<file path="src/rtl/spi_master_ctrl_if.sv">
// Host/SPI signal bundle for spi_master_ctrl.
// master: the sequencer side. slave: the host/peripheral side.
interface spi_master_ctrl_if #(
  parameter int DATA_WIDTH = 8
);
  logic                  start;
  logic                  cpol;
  logic                  cpha;
  logic [DATA_WIDTH-1:0] tx_data;
  logic                  miso;
  logic                  sclk;
  logic                  ss_n;
  logic                  reg_en;
  logic                  rs;
  logic                  mosi;
  logic [DATA_WIDTH-1:0] rx_data;
  logic                  busy;
  logic                  done;

  modport master (
    input  start, cpol, cpha, tx_data, miso,
    output sclk, ss_n, reg_en, rs, mosi,
    output rx_data, busy, done
  );

  modport slave (
    output start, cpol, cpha, tx_data, miso,
    input  sclk, ss_n, reg_en, rs, mosi,
    input  rx_data, busy, done
  );
endinterface

</file>
<file path="src/rtl/spi_master_ctrl.sv">
// SPI master sequencer: one MSB-first transfer per start,
// all four CPOL/CPHA modes, SCLK = clk / (2*CLK_DIV).
module spi_master_ctrl #(
  parameter int DATA_WIDTH = 8,
  parameter int CLK_DIV    = 4
) (
  input  logic            clk,
  input  logic            reset,
  spi_master_ctrl_if.master bus
);
  localparam int DIV_W = (CLK_DIV > 1) ? $clog2(CLK_DIV) : 1;
  localparam int EDG_W = $clog2(2 * DATA_WIDTH + 1);
  localparam logic [DIV_W-1:0] DIV_TC = DIV_W'(CLK_DIV - 1);
  localparam logic [EDG_W-1:0] EDG_LAST = EDG_W'(2 * DATA_WIDTH - 1);

  typedef enum logic [2:0] {
    S_IDLE, S_SETUP, S_XFER, S_HOLD, S_DONE
  } state_t;

  state_t r_state;
  state_t w_next;

  logic [DIV_W-1:0]      r_div;
  logic [EDG_W-1:0]      r_edge;
  logic                  r_sclk;
  logic                  r_cpol;
  logic                  r_cpha;
  logic [DATA_WIDTH-1:0] r_tx;
  logic [DATA_WIDTH-1:0] r_rx;
  logic [DATA_WIDTH-1:0] r_rx_data;

  logic w_tc;
  logic w_tog;
  logic w_odd;
  logic w_last;
  logic w_first;
  logic w_cap;
  logic w_shift;
  logic w_accept;
  logic w_sclk;
  logic w_ss_n;
  logic w_reg_en;
  logic w_busy;
  logic w_done;

  assign w_tc     = (r_div == DIV_TC);
  assign w_tog    = (r_state == S_XFER) && w_tc;
  assign w_odd    = ~r_edge[0];
  assign w_last   = (r_edge == EDG_LAST);
  assign w_first  = (r_edge == '0);
  assign w_accept = (r_state == S_IDLE) && bus.start;

  // Toggle n = r_edge+1; odd toggles are leading edges.
  assign w_cap   = r_cpha ? ~w_odd : w_odd;
  assign w_shift = r_cpha ? (w_odd && !w_first)
                          : (!w_odd && !w_last);

  always_ff @(posedge clk or posedge reset) begin
    if (reset) r_state <= S_IDLE;
    else       r_state <= w_next;
  end

  always_comb begin
    w_next = r_state;
    unique case (r_state)
      S_IDLE:  if (bus.start) w_next = S_SETUP;
      S_SETUP: if (w_tc) w_next = S_XFER;
      S_XFER:  if (w_tc && w_last) w_next = S_HOLD;
      S_HOLD:  if (w_tc) w_next = S_DONE;
      S_DONE:  w_next = S_IDLE;
      default: w_next = S_IDLE;
    endcase
  end

  always_comb begin
    w_sclk   = r_cpol;
    w_ss_n   = 1'b1;
    w_reg_en = 1'b0;
    w_busy   = 1'b1;
    w_done   = 1'b0;
    unique case (r_state)
      S_IDLE:  w_busy = 1'b0;
      S_SETUP: w_ss_n = 1'b0;
      S_XFER: begin
        w_ss_n   = 1'b0;
        w_reg_en = 1'b1;
        w_sclk   = r_sclk;
      end
      S_HOLD:  w_ss_n = 1'b0;
      S_DONE:  w_done = 1'b1;
      default: w_busy = 1'b0;
    endcase
  end

  always_ff @(posedge clk or posedge reset) begin
    if (reset) begin
      r_div     <= '0;
      r_edge    <= '0;
      r_sclk    <= 1'b0;
      r_cpol    <= 1'b0;
      r_cpha    <= 1'b0;
      r_tx      <= '0;
      r_rx      <= '0;
      r_rx_data <= '0;
    end else begin
      if (r_state == S_IDLE || r_state == S_DONE || w_tc)
        r_div <= '0;
      else
        r_div <= r_div + DIV_W'(1);

      if (r_state == S_IDLE) begin
        r_edge <= '0;
        r_cpol <= bus.cpol;
        r_cpha <= bus.cpha;
      end else if (w_tog) begin
        r_edge <= r_edge + EDG_W'(1);
      end

      if (r_state == S_SETUP) r_sclk <= r_cpol;
      else if (w_tog)         r_sclk <= ~r_sclk;

      if (w_accept) begin
        r_tx <= bus.tx_data;
        r_rx <= '0;
      end else if (w_tog) begin
        if (w_shift) r_tx <= {r_tx[DATA_WIDTH-2:0], 1'b0};
        if (w_cap)   r_rx <= {r_rx[DATA_WIDTH-2:0], bus.miso};
      end

      if (r_state == S_HOLD && w_tc) r_rx_data <= r_rx;
    end
  end

  assign bus.sclk    = w_sclk;
  assign bus.ss_n    = w_ss_n;
  assign bus.reg_en  = w_reg_en;
  assign bus.busy    = w_busy;
  assign bus.done    = w_done;
  assign bus.rs      = ~(r_cpol ^ r_cpha);
  assign bus.mosi    = r_tx[DATA_WIDTH-1];
  assign bus.rx_data = r_rx_data;
endmodule

</file>
<file path="src/flat_wrapper.sv">
// flat-port wrapper written by rule: the top's interface ports become plain ports
module spi_master_ctrl_flat 
#(
  parameter int DATA_WIDTH = 8,
  parameter int CLK_DIV    = 4
)
  (clk, reset, bus_start, bus_cpol, bus_cpha, bus_tx_data, bus_miso, bus_sclk, bus_ss_n, bus_reg_en, bus_rs, bus_mosi, bus_rx_data, bus_busy, bus_done);
  spi_master_ctrl_if #(.DATA_WIDTH(DATA_WIDTH)) bus_i ();
  input  logic clk;
  input  logic reset;
  input wire logic [$bits(bus_i.start)-1:0] bus_start;
  input wire logic [$bits(bus_i.cpol)-1:0] bus_cpol;
  input wire logic [$bits(bus_i.cpha)-1:0] bus_cpha;
  input wire logic [$bits(bus_i.tx_data)-1:0] bus_tx_data;
  input wire logic [$bits(bus_i.miso)-1:0] bus_miso;
  output wire logic [$bits(bus_i.sclk)-1:0] bus_sclk;
  output wire logic [$bits(bus_i.ss_n)-1:0] bus_ss_n;
  output wire logic [$bits(bus_i.reg_en)-1:0] bus_reg_en;
  output wire logic [$bits(bus_i.rs)-1:0] bus_rs;
  output wire logic [$bits(bus_i.mosi)-1:0] bus_mosi;
  output wire logic [$bits(bus_i.rx_data)-1:0] bus_rx_data;
  output wire logic [$bits(bus_i.busy)-1:0] bus_busy;
  output wire logic [$bits(bus_i.done)-1:0] bus_done;
  assign bus_i.start = bus_start;
  assign bus_i.cpol = bus_cpol;
  assign bus_i.cpha = bus_cpha;
  assign bus_i.tx_data = bus_tx_data;
  assign bus_i.miso = bus_miso;
  assign bus_sclk = bus_i.sclk;
  assign bus_ss_n = bus_i.ss_n;
  assign bus_reg_en = bus_i.reg_en;
  assign bus_rs = bus_i.rs;
  assign bus_mosi = bus_i.mosi;
  assign bus_rx_data = bus_i.rx_data;
  assign bus_busy = bus_i.busy;
  assign bus_done = bus_i.done;
  spi_master_ctrl #(.DATA_WIDTH(DATA_WIDTH), .CLK_DIV(CLK_DIV)) u_core (.clk(clk), .reset(reset), .bus(bus_i));
endmodule
</file>
<file path="config.mk">
export PLATFORM = asap7
export DESIGN_NAME = spi_master_ctrl_flat
export DESIGN_NICKNAME = d
export VERILOG_FILES = /design/src/rtl/spi_master_ctrl_if.sv /design/src/rtl/spi_master_ctrl.sv /design/src/flat_wrapper.sv
export SDC_FILE = /design/constraint.sdc
export NUM_CORES = 1
export LEC_CHECK = 0
export ABC_AREA = 1
export ABC_CLOCK_PERIOD_IN_PS = 410
export BUFFER_PORTS_ARGS = -buffer_cell BUFx2_ASAP7_75t_R
export CAP_MARGIN = 0
export CORE_AREA = 1.2 1.2 10.1 10.3
export CORNER = BC
export CTS_CLUSTER_DIAMETER = 10
export CTS_CLUSTER_SIZE = 10
export DETAILED_ROUTE_END_ITERATION = 8
export DIE_AREA = 0 0 11.3 11.5
export PLACE_DENSITY_LB_ADDON = 0.12
export SLEW_MARGIN = 20
export SYNTH_ARGS = -nofsm -noshare
export SYNTH_HDL_FRONTEND = slang
export SYNTH_SLANG_ARGS = --single-unit
export TNS_END_PERCENT = 30
</file>
<file path="constraint.sdc">
# times in ps, capacitances in fF
create_clock -name clk -period 410 [get_ports clk]
set_clock_uncertainty 15 [all_clocks]
set_input_delay 82 -clock clk [delete_from_list [all_inputs] [get_ports clk]]
set_output_delay 82 -clock clk [all_outputs]
set_load 2 [all_outputs]
</file>
=== Word-level counts from Yosys, hierarchy flattened ===
Index checks and enable logic that the tools add are counted.

* Bits in registers: 37
* Output and inout port bits: 15
* Word-level logic and storage cells: 70

* Add/subtract/negate cells: 2
* Equal/unequal tests: 10
* Mux-type cells: 23
* Bitwise logic cells: 4
* Reduce and logical (&&, ||, !) cells: 22

{| class="wikitable"
|+ Operators with widths
! kind !! count
|-
| two-way mux 8 bit || 6
|-
| two-way mux 3 bit || 4
|-
| case mux 3 bit (4 select lines) || 1
|-
| two-way mux 5 bit || 2
|-
| nonzero test 2 bit || 5
|-
| two-way mux 1 bit || 9
|-
| equality test 3 x 2 -> 1 bit (second input constant) || 2
|-
| logical AND 1 bit || 6
|-
| adder 5 x 1 -> 5 bit (second input constant) || 1
|-
| equality test 5 x 4 -> 1 bit (second input constant) || 1
|-
| logical NOT 5 bit || 1
|-
| inequality test 2 x 1 -> 1 bit (second input constant) || 2
|-
| inequality test 2 bit (second input constant) || 2
|-
| AND reduction 2 bit || 2
|-
| AND reduction 4 bit || 1
|-
| OR reduction 4 bit || 1
|-
| equality test 3 x 1 -> 1 bit (second input constant) || 1
|-
| equality test 3 bit (second input constant) || 1
|-
| logical NOT 3 bit || 1
|-
| NOT 1 bit || 3
|-
| OR reduction 3 bit || 1
|-
| adder 2 x 1 -> 2 bit (second input constant) || 1
|-
| equality test 2 bit (second input constant) || 1
|-
| logical NOT 1 bit || 2
|-
| other kinds (3) || 4
|}

=== Depth between registers and ports, before layout ===
Gate-level depths: netlist of run 1.

* Depth in word-level cells: 7
* Gate-level depth with buffers: 9
* Gate-level depth less buffers: 8

=== Least setup slack after synthesis of run 1 ===
Ideal clock, no wire load.

* Path kind: reg-to-output
* Start point: reg u_core.r_state[0]
* End point: out bus_sclk
* Data arrival time: 126.1 ps
* Path slack: 186.9 ps
* Stages on the path, launching flop included: 5
* Buffers on the path: 0
* Cells stage by stage: DFFASRHQNx1 -> NAND2x2 -> NOR2x2 -> AND2x2 -> AOI21x1

* Word-level cells in the longest chain between the ends: 2

{| class="wikitable"
|+ RTL lines
! element !! line !! RTL
|-
| start, declared || spi_master_ctrl.sv:20 || <nowiki>state_t r_state;</nowiki>
|-
| start signal, assigned || spi_master_ctrl.sv:60 || <nowiki>else r_state <= w_next;</nowiki>
|-
| equality test 3 x 2 -> 1 bit || spi_master_ctrl.sv:81 || <nowiki>unique case (r_state)</nowiki>
|-
| two-way mux 1 bit || spi_master_ctrl.sv:81 ||
|-
| end, declared || flat_wrapper.sv:16 || <nowiki>output wire logic [$bits(bus_i.sclk)-1:0] bus_sclk;</nowiki>
|}

Every way passes these cells.

=== Worst setup path in the final report of run 1 ===
* Start point: reg u_core.r_state[2]
* End point: out bus_sclk

Same word-level chain as after synthesis.

==> results of run 1 <==
==> flip-flops by register name (all words and copies together), names as in the netlist <==
name / count
u_core.r_cpol: 1
u_core.r_cpha: 1
u_core.r_tx: 8
u_core.r_edge: 5
u_core.r_state: 3
u_core.r_rx: 8
u_core.bus.rx_data: 8
u_core.r_sclk: 1
u_core.r_div: 2
==> layout make-up <==
cell class              instances  area (µm²)  share of cell area (%)
multi-input cells             135       13.97                   38.75
flip-flops and latches         37       14.03                   38.92
clock buffers                   8      0.9040                   2.508
well taps                      66       1.925                   5.340
tie cells                      37       1.618                   4.490
repair buffers                 28       2.041                   5.663
inverters                      34       1.560                   4.328
==> kinds of logic after synthesis <==
kind of cell,after synthesis,synth area share (%)
AND/OR/NAND/NOR,72,22.87
AO/OA/AOI/OAI,59,20.68
buffers and inverters,42,8.385
flip-flops,37,45.83
XOR/XNOR,4,2.096
other,1,0.1429
==> layout by cell type (no fill, tap or decap), types with 2 or more instances in the layout <==
cell and count:
DFFASRHQNx1 37, TIEHIx1 37, BUFx2 34, INVx1 31, NAND2x1 27, NOR2x1 23, OA21x2 16, AO21x1 14
AOI21x1 14, OAI21x1 13, AND2x2 7, NAND2x2 4, NOR2x2 3, AND3x1 3, XOR2x2 3, INVx3 2
BUFx12 2
==> stage by stage <==
stage	hold WS [ps]	worst slack, ps	instance area [µm²]
4_1_cts	26.41	118.3	36.04
5_1_grt	26.78	111.5	36.04
2_1_floorplan	24.53	186.9	32.18
3_5_place_dp	25.90	151.0	35.14
6_report	26.63	120.5	36.04
3_3_place_gp	26.05	153.8	35.14
==> path summary, 6_finish.rpt <==
kind	start	endpoint	slack [ps]	cells after the start
setup / recovery	u_core.r_state[2]	bus_sclk	121	5
setup reg to reg	u_core.r_state[0]	u_core.r_tx[7]	148	7
max in group asynchronous	reset	u_core.r_tx[0]	261	2
min in group asynchronous	reset	u_core.bus.rx_data[2]	85	2
hold / removal	u_core.r_rx[7]	u_core.r_rx[7]	27	1
hold reg to reg	u_core.r_rx[7]	u_core.r_rx[7]	27	1
==> metal layers <==
layer  track usage, %  vias up  routed length [µm]  share of wire, %
M1                  -      758                   -                 -
M2              10.93     1007                 199                41
M3              9.437       61                 231                48
M4              2.200       21                  35               7.2
M5              1.572        0                  20               4.1
M6                  0        0                   0                 0
M7                  0        -                   0                 0
==> report_power, final <==
group	switching (mW)	leakage, nW	internal, mW
logic	0.211	11.7	0.172
registers	0.0483	4.10	0.211
clock network	0.0459	0.718	0.0525
==> impl_metrics.env, run 1 <==
export IMPL_synthesis_instances=215
export IMPL_start_util_pct=38.78
export IMPL_finalPower_uw=741.5
export IMPL_totalWireLength_um=486
export IMPL_yosys_warnings=1
export IMPL_drt_iter0_markers=22
export IMPL_io_pins=29
export IMPL_vias=1847
export IMPL_cp_max_fo=6
export IMPL_synth_top_cell_by_area="DFFASRHQNx1"
export IMPL_cp_top_family="flip-flops"
export IMPL_stdcell_count=345
export IMPL_critPathMaxStageDelay_ps=68
export IMPL_syn_cell_area_um2=30.60
export IMPL_first_pass_iters=3
export IMPL_grt_pass1_wl_um=825
export IMPL_worst_ep_arrival_time_ps=192
export IMPL_setup_violations=0
export IMPL_wire_per_inst_um=1.409
export IMPL_worst_pin_slew_ps=228.9
export IMPL_via_per_inst=5.354
export IMPL_fmax_mhz=3455
export IMPL_vdd_drop_max_uv=3500
export IMPL_ys_seq_area_share_pct=45.83
export IMPL_fin_crit_ps=289.5
export IMPL_postCtsHoldBufs=0
export IMPL_clk_pin_slew_ps=25
export IMPL_cts_setup_buffers=0
export IMPL_synth_top_cells_by_count="DFFASRHQNx1 (37), INVx1 (31), NAND2x1 (27)"
export IMPL_tns_ps=0
export IMPL_ys_ff_latch=37
export IMPL_rows=33
export IMPL_pwr_density_cell_nw_per_um2=20570
export IMPL_antenna_left=0
export IMPL_p_leak_nw=16.49
export IMPL_cts_tree="done"
export IMPL_gp_congestion=0.5297
export IMPL_fin_nets=292
export IMPL_maxCapViolCount=0
export IMPL_cts_buffer_depth=2
export IMPL_cts_resized=0
export IMPL_crit_path_start_kind="flop"
export IMPL_synth_area_per_cell_um2=0.1423
export IMPL_antennaDiodeCount=0
export IMPL_dp_hpwl_um=371.3
export IMPL_fp_dieH_um=11.50
export IMPL_ys_async_sr_fraction_pct=100.0
export IMPL_ys_flop_type="DFFASRHQNx1"
export IMPL_synth_top_area_share_pct=45.83
export IMPL_grt_pass1_vias=1855
export IMPL_drv_slew=0
export IMPL_critical_path_slowest_cell="DFFASRHQNx1"
export IMPL_overflow=0
export IMPL_final_layout_size_suffix_gt1_share_pct=26.88
export IMPL_final_util_pct=45.68
export IMPL_grtUsageTotal_pct=4.908
export IMPL_dpl_cell_count=337
export IMPL_grt_start_max_net_pins=38
export IMPL_fill_cells=432
export IMPL_core_um2=78.91
export IMPL_io_buffers=28
export IMPL_cp_cell_sequence="NAND2x2 > NOR2x2 > AND2x2 > AOI21x1 > BUFx2"
export IMPL_hold_path_class="flop to flop"
export IMPL_synth_area_leaders="DFFASRHQNx1 (46%), NAND2x1 (7.7%), NOR2x1 (6.6%), AOI21x1 (5.3%), OA21x2 (5.3%)"
export IMPL_clkSinkCount=37
export IMPL_cp_num_buf_inv=1
export IMPL_fin_crit_sh_pct=70.60
export IMPL_rsz0062_at_grt="no"
export IMPL_area_delta_synth_final_pct=17.77
export IMPL_die_area_um2=130.0
export IMPL_end_kind="output pin"
export IMPL_die_width_um=11.30
export IMPL_clk_latency_ps=39
export IMPL_cts_buffers=5
export IMPL_critical_path_class="flop to output pin"
export IMPL_finalHoldViolations=0
export IMPL_synth_most_common_cell="DFFASRHQNx1"
export IMPL_critPathRequiredTime_ps=313
export IMPL_cts_htree_levels=2
export IMPL_cts_root_buf="BUFx2"
export IMPL_relSlewSlack_pct=28.48
export IMPL_synth_cell_types=28
export IMPL_status="finished clean"
export IMPL_route_detailed_drc=0
Note: power is estimated with default switching activity, not from simulation.
==> run 2: changes to the inputs <==
--- a/config.mk
+++ b/config.mk
@@ -5,16 +5,16 @@
 export SDC_FILE = /design/constraint.sdc
 export NUM_CORES = 1
 export LEC_CHECK = 0
-export ABC_AREA = 1
-export ABC_CLOCK_PERIOD_IN_PS = 410
+export ABC_AREA = 0
+export ABC_CLOCK_PERIOD_IN_PS = 250
 export BUFFER_PORTS_ARGS = -buffer_cell BUFx2_ASAP7_75t_R
 export CAP_MARGIN = 0
-export CORE_AREA = 1.2 1.2 10.1 10.3
+export CORE_AREA = 1.2 1.2 9.8 10
 export CORNER = BC
 export CTS_CLUSTER_DIAMETER = 10
 export CTS_CLUSTER_SIZE = 10
 export DETAILED_ROUTE_END_ITERATION = 8
-export DIE_AREA = 0 0 11.3 11.5
+export DIE_AREA = 0 0 11 11.2
 export PLACE_DENSITY_LB_ADDON = 0.12
 export SLEW_MARGIN = 20
 export SYNTH_ARGS = -nofsm -noshare
==> constraint.sdc (replaced) <==
# times in ps, capacitances in fF
create_clock -name clk -period 250 [get_ports clk]
set_clock_uncertainty 15 [all_clocks]
set_input_delay 50 -clock clk [delete_from_list [all_inputs] [get_ports clk]]
set_output_delay 50 -clock clk [all_outputs]
set_load 2 [all_outputs]
==> run 2 against run 1 <==
- sequential cell count stayed put
- via count rose by 1.7%
- synthesized cell count decreased by 11%
- area after synthesis down 6.9%
- largest cell class unchanged
- non-clock buffer count rose by 10
- critical endpoint is now bus_busy
==> impl_metrics.env, run 2 <==
export IMPL_io_pins=29
export IMPL_die_area_um2=123.2
export IMPL_tns_ps=0
export IMPL_p_int_uw=661.7
export IMPL_hold_depth=3
export IMPL_clkSinkCount=37
export IMPL_relSlewSlack_pct=67.42
export IMPL_synth_area_per_cell_um2=0.1492
export IMPL_ys_seq_area_share_pct=49.23
export IMPL_ys_flop_type="DFFASRHQNx1"
export IMPL_core_um2=73.72
export IMPL_final_cell_mix="DFFASRHQNx1 (37), TIEHIx1 (37), INVx1 (33), BUFx2 (33), NAND2x1 (21)"
export IMPL_cts_buffers=5
export IMPL_cts_root_buf="BUFx2"
export IMPL_wire_per_inst_um=1.450
export IMPL_start_util_pct=38.65
export IMPL_pwr_share_comb_pct=50.0
export IMPL_area_delta_synth_final_pct=21.55
export IMPL_grt_start_max_net_pins=38
export IMPL_dr_wl_m4_um=32
export IMPL_grt_pass1_wl_um=805
export IMPL_grt_pass1_vias=1781
export IMPL_antennaDiodeCount=0
export IMPL_drv_slew=0
export IMPL_wl_m3_um=221
export IMPL_ys_async_sr_fraction_pct=100.0
export IMPL_p_seq_share_pct=36.8
export IMPL_critPathRequiredTime_ps=185
export IMPL_fmax_mhz=4424
export IMPL_overflow=0
export IMPL_clk_pin_slew_ps=26
export IMPL_power_frac_clock_pct=13.2
export IMPL_ys_ff_latch=37
export IMPL_rows=32
export IMPL_place_area_um2=33.62
export IMPL_dp_hpwl_um=338.7
export IMPL_status="finished clean"
export IMPL_final_layout_size_suffix_gt1_share_pct=36.50
export IMPL_p_leak_nw=16.10
export IMPL_synth_top_cells_by_count="DFFASRHQNx1 (37), INVx1 (33), NAND2x1 (21)"
export IMPL_finalHoldViolations=0
export IMPL_setup_violations=0
export IMPL_cts_buffer_depth=2
export IMPL_gp_congestion=0.4908
export IMPL_fin_nets=276
export IMPL_grtUsageTotal_pct=5.011
export IMPL_drt_iter0_markers=53
export IMPL_totalWireLength_um=474
export IMPL_rsz0062_at_grt="no"
export IMPL_cp_max_fo=8
export IMPL_crit_path_start_kind="flop"
export IMPL_synth_area_leaders="DFFASRHQNx1 (49%), NAND2x1 (6.4%), OA21x2 (6.4%), INVx1 (5.1%), OAI22x1 (4.1%)"
export IMPL_switching_share_pct=36.66
export IMPL_synth_top_area_share_pct=49.23
export IMPL_cts_setup_buffers=2
export IMPL_power_switching_uw=383.0
export IMPL_critical_path_class="flop to output pin"
export IMPL_critical_path_slowest_cell="DFFASRHQNx1"
export IMPL_syn_cell_area_um2=28.49
export IMPL_synth_top_cell_by_area="DFFASRHQNx1"
export IMPL_post_route_cell_area_um2=34.63
export IMPL_cts_htree_levels=2
export IMPL_vias=1878
export IMPL_io_buffers=28
export IMPL_route_detailed_drc=0
export IMPL_fill_cells=422
export IMPL_pwr_density_cell_nw_per_um2=30170
export IMPL_ff2ff_path_depth=5
export IMPL_vdd_drop_max_uv=5183
export IMPL_finalPower_mw=1.045
export IMPL_end_kind="output pin"
export IMPL_maxCapViolCount=0
export IMPL_hold_path_class="input pin to flop"
export IMPL_synthesis_instances=191
export IMPL_clk_latency_ps=39
export IMPL_antenna_left=0
export IMPL_m2Wirelength_um=203
export IMPL_yosys_warnings=1
export IMPL_synth_cell_types=31
export IMPL_cp_cell_sequence="BUFx3 > XNOR2x2 > BUFx2"
export IMPL_critPathMaxStageDelay_ps=56
export IMPL_worst_ep_arrival_time_ps=161
export IMPL_postCtsHoldBufs=0
export IMPL_die_width_um=11
export IMPL_via_per_inst=5.743
export IMPL_first_pass_iters=3
export IMPL_cts_tree="done"
export IMPL_fp_dieH_um=11.20
export IMPL_synth_most_common_cell="DFFASRHQNx1"
export IMPL_fin_crit_ps=226.1
export IMPL_worst_pin_slew_ps=104.3
export IMPL_cts_resized=0
export IMPL_fin_crit_sh_pct=90.42
run 2: cell count changes after synthesis, sizes merged, moves of 5 or more:
cell / change
NAND2: -9
AOI21: -13
AO21: -12
OAI21: -11
XNOR2: +5
NOR2: -21
OAI22: +8
AO32: +7
OA211: +10
run 2: cell families after synthesis:
family / synth area share, %
xor+xnor: 4.504
flops: 49.23
buf+inv: 8.649
other cells: 0.1535
simple gates: 17.60
compound gates: 19.86
run 2: path summary, 6_finish.rpt:
path                                    endpoint  slack (ps)                   from
hold reg to reg            u_core.bus.rx_data[7]          35  u_core.bus.rx_data[7]
setup / recovery                        bus_busy          24      u_core.r_state[2]
setup reg to reg           u_core.bus.rx_data[0]          38      u_core.r_state[0]
max in group asynchronous         u_core.r_tx[7]         177                  reset
hold / removal                    u_core.r_tx[3]           3         bus_tx_data[3]
min in group asynchronous          u_core.r_cpol          18                  reset
run 2: metal layers:
layer	up-vias	part of all wire, %	track usage, %
M1	738	-	-
M4	19	6.8	1.583
M6	0	0	0
M2	1050	43	11.46
M5	0	3.6	2.079
M3	71	47	9.470
M7	-	0	0
run 2: critical path, delay by kind of cell, from the launching register on:
| family | cells | cell delay [ps] |
|---|---|---|
| DFF | 1 | 56 |
| buffers and inverters | 2 | 40 |
| xor gates and xnor gates | 1 | 26 |
run 2: final cells by class:
| cell class | instances | area, µm² | area share [%] |
|---|---|---|---|
| clock buffers | 6 | 0.5978 | 1.726 |
| clock inverters | 2 | 0.1458 | 0.4211 |
| inverters | 34 | 1.502 | 4.337 |
| multi-input cells | 109 | 11.96 | 34.53 |
| flip-flops and latches | 37 | 14.03 | 40.51 |
| well taps | 64 | 1.866 | 5.389 |
| tie cells | 37 | 1.618 | 4.674 |
| repair buffers | 38 | 2.916 | 8.421 |
run 2: power groups by stage:
stage / combinational [mW] / clock [mW] / sequential, mW
after floorplan: 0.430 / 0 / 0.385
after global placement: 0.500 / 0 / 0.403
after detailed placement: 0.502 / 0 / 0.403
after CTS: 0.518 / 0.142 / 0.391
after global routing: 0.552 / 0.146 / 0.390
final: 0.523 / 0.137 / 0.385
run 2: through the flow:
stage	util, %	setup slack, ps	std cells	hold slack [ps]
after global placement	45.61	44.49	316	33.70
after detailed placement	45.61	42.49	316	33.95
after global routing	46.97	17.48	327	0.5512
after CTS	46.86	0.9036	326	2.059
final	46.97	23.94	327	2.820
after floorplan	-	39.68	227	32.83
==> run 3: changes to the inputs <==
--- a/config.mk
+++ b/config.mk
@@ -9,12 +9,12 @@
 export ABC_CLOCK_PERIOD_IN_PS = 250
 export BUFFER_PORTS_ARGS = -buffer_cell BUFx2_ASAP7_75t_R
 export CAP_MARGIN = 0
-export CORE_AREA = 1.2 1.2 9.8 10
+export CORE_AREA = 1 1 9.6 9.8
 export CORNER = BC
 export CTS_CLUSTER_DIAMETER = 10
 export CTS_CLUSTER_SIZE = 10
 export DETAILED_ROUTE_END_ITERATION = 8
-export DIE_AREA = 0 0 11 11.2
+export DIE_AREA = 0 0 10.6 10.8
 export PLACE_DENSITY_LB_ADDON = 0.12
 export SLEW_MARGIN = 20
 export SYNTH_ARGS = -nofsm -noshare
==> run 3 against run 2 <==
- critical path depth up 1
- final area unchanged
- maximum frequency down 6.2%
- worst hold slack worse by 0.079 ps
- die area down 7.1%
- global-route usage up 0.43 points
- largest power group unchanged
==> impl_metrics.env, run 3 (synthesis results as in run 2) <==
export IMPL_critical_path_class="flop to output pin"
export IMPL_antennaDiodeCount=0
export IMPL_wire_per_inst_um=1.422
export IMPL_cts_buffers=5
export IMPL_fin_crit_sh_pct=96.43
export IMPL_setup_violations=0
export IMPL_cts_tree="done"
export IMPL_cp_startpoint="u_core.r_state[2]"
export IMPL_clkSinkCount=37
export IMPL_rows=32
export IMPL_cts_resized=0
export IMPL_cts_root_buf="BUFx2"
export IMPL_postCtsHoldBufs=0
export IMPL_dp_hpwl_um=330.9
export IMPL_relSlewSlack_pct=67.83
export IMPL_crit_path_start_kind="flop"
export IMPL_fmax_mhz=4148
export IMPL_vdd_drop_max_uv=4909
export IMPL_rsz0062_at_grt="no"
export IMPL_drt_iter0_markers=32
export IMPL_first_pass_iters=3
export IMPL_drv_slew=0
export IMPL_m2Wirelength_um=192
export IMPL_reg2reg_from="u_core.r_state[2]"
export IMPL_wl_m3_um=217
export IMPL_core_um2=73.72
export IMPL_fin_nets=276
export IMPL_fin_crit_ps=241.1
export IMPL_area_delta_synth_final_pct=21.55
export IMPL_grtUsageTotal_pct=5.439
export IMPL_gp_congestion=0.4990
export IMPL_cts_htree_levels=2
export IMPL_hold_depth=3
export IMPL_maxCapViolCount=0
export IMPL_hold_path_class="input pin to flop"
export IMPL_dr_wl_m4_um=37
export IMPL_ff2ff_path_depth=5
export IMPL_worst_ep_arrival_time_ps=176
export IMPL_io_buffers=28
export IMPL_die_area_um2=114.5
export IMPL_critPathRequiredTime_ps=185
export IMPL_final_layout_size_suffix_gt1_share_pct=36.50
export IMPL_grt_pass1_vias=1724
export IMPL_cts_buffer_depth=2
export IMPL_clk_latency_ps=39
export IMPL_finalHoldViolations=0
export IMPL_p_leak_nw=16.03
export IMPL_worst_pin_slew_ps=102.9
export IMPL_pwr_density_cell_nw_per_um2=30240
export IMPL_min_delay_start="bus_tx_data[3]"
export IMPL_io_pins=29
export IMPL_fin_hold_ws_ps=2.741
export IMPL_via_per_inst=5.685
export IMPL_end_kind="output pin"
export IMPL_dpl_cell_count=315
export IMPL_cp_max_fo=10
export IMPL_tns_ps=0
export IMPL_stdcell_count=327
export IMPL_grt_pass1_wl_um=794
export IMPL_fp_dieH_um=10.80
export IMPL_fill_cells=431
export IMPL_finalPower_mw=1.047
export IMPL_antenna_left=0
export IMPL_status="finished clean"
export IMPL_totalWireLength_um=465
export IMPL_overflow=0
export IMPL_vias=1859
export IMPL_grt_start_max_net_pins=38
export IMPL_clk_pin_slew_ps=27
export IMPL_route_detailed_drc=0
export IMPL_final_cell_mix="DFFASRHQNx1 (37), TIEHIx1 (37), INVx1 (33), BUFx2 (33), NAND2x1 (21)"
export IMPL_start_util_pct=38.65
export IMPL_die_width_um=10.60
## run 3: cell counts in the layout (fill, tap and decap cells not counted)
Identical to the previous run, type by type.
## run 3: routing by layer
layer,part of all wire (%),global-route usage [%]
M7,0,0
M6,0,0
M5,3.4,1.888
M4,8.0,2.282
M3,47,10.20
M2,41,12.41
## run 3: final timing paths
check / endpoint / slack (ps)
hold / removal: u_core.r_tx[3] / 3
hold reg to reg: u_core.r_tx[3] / 35
min in group asynchronous: u_core.r_div[1] / 20
setup / recovery: bus_sclk / 9
max in group asynchronous: u_core.r_tx[2] / 178
setup reg to reg: u_core.r_edge[4] / 28
## run 3: final cells by class
| class | instances | area (µm²) | area share (%) |
|---|---|---|---|
| tie cells | 37 | 1.618 | 4.674 |
| well taps | 64 | 1.866 | 5.389 |
| clock buffers | 6 | 0.5978 | 1.726 |
| multi-input cells | 109 | 11.96 | 34.53 |
| flip-flops and latches | 37 | 14.03 | 40.51 |
| clock inverters | 2 | 0.1458 | 0.4211 |
| repair buffers | 38 | 2.916 | 8.421 |
| inverters | 34 | 1.502 | 4.337 |
## run 3: report_power, final
group          leakage, nW  switching, mW  internal, mW  total [mW]
combinational         11.4          0.240         0.284       0.523
sequential            4.11         0.0654         0.322       0.387
clock                0.544         0.0780        0.0586       0.137
total                 16.0          0.383         0.664        1.05
## run 3: critical path, stage by stage (launching register included)
cell and delay (ps):
DFFASRHQNx1 74, NAND2x2 20, OA21x2 20, AOI21x1 6
BUFx2 17
## run 3: metrics by stage
stage          utilization [%]  cell area [µm²]  setup WS (ps)
3_5_place_dp             45.49            33.53          31.40
2_1_floorplan                -            30.06          39.68
3_3_place_gp             45.49            33.53          32.51
4_1_cts                  46.74            34.45          3.213
6_report                 46.97            34.63          8.933
5_1_grt                  46.97            34.63          1.121
## run 3: repair_timing
| action | CTS | global route |
|---|---|---|
| pin swaps | 0 | 0 |
| endpoints found under the setup margin | 1 | 1 |
| setup buffers | 2 | 2 |
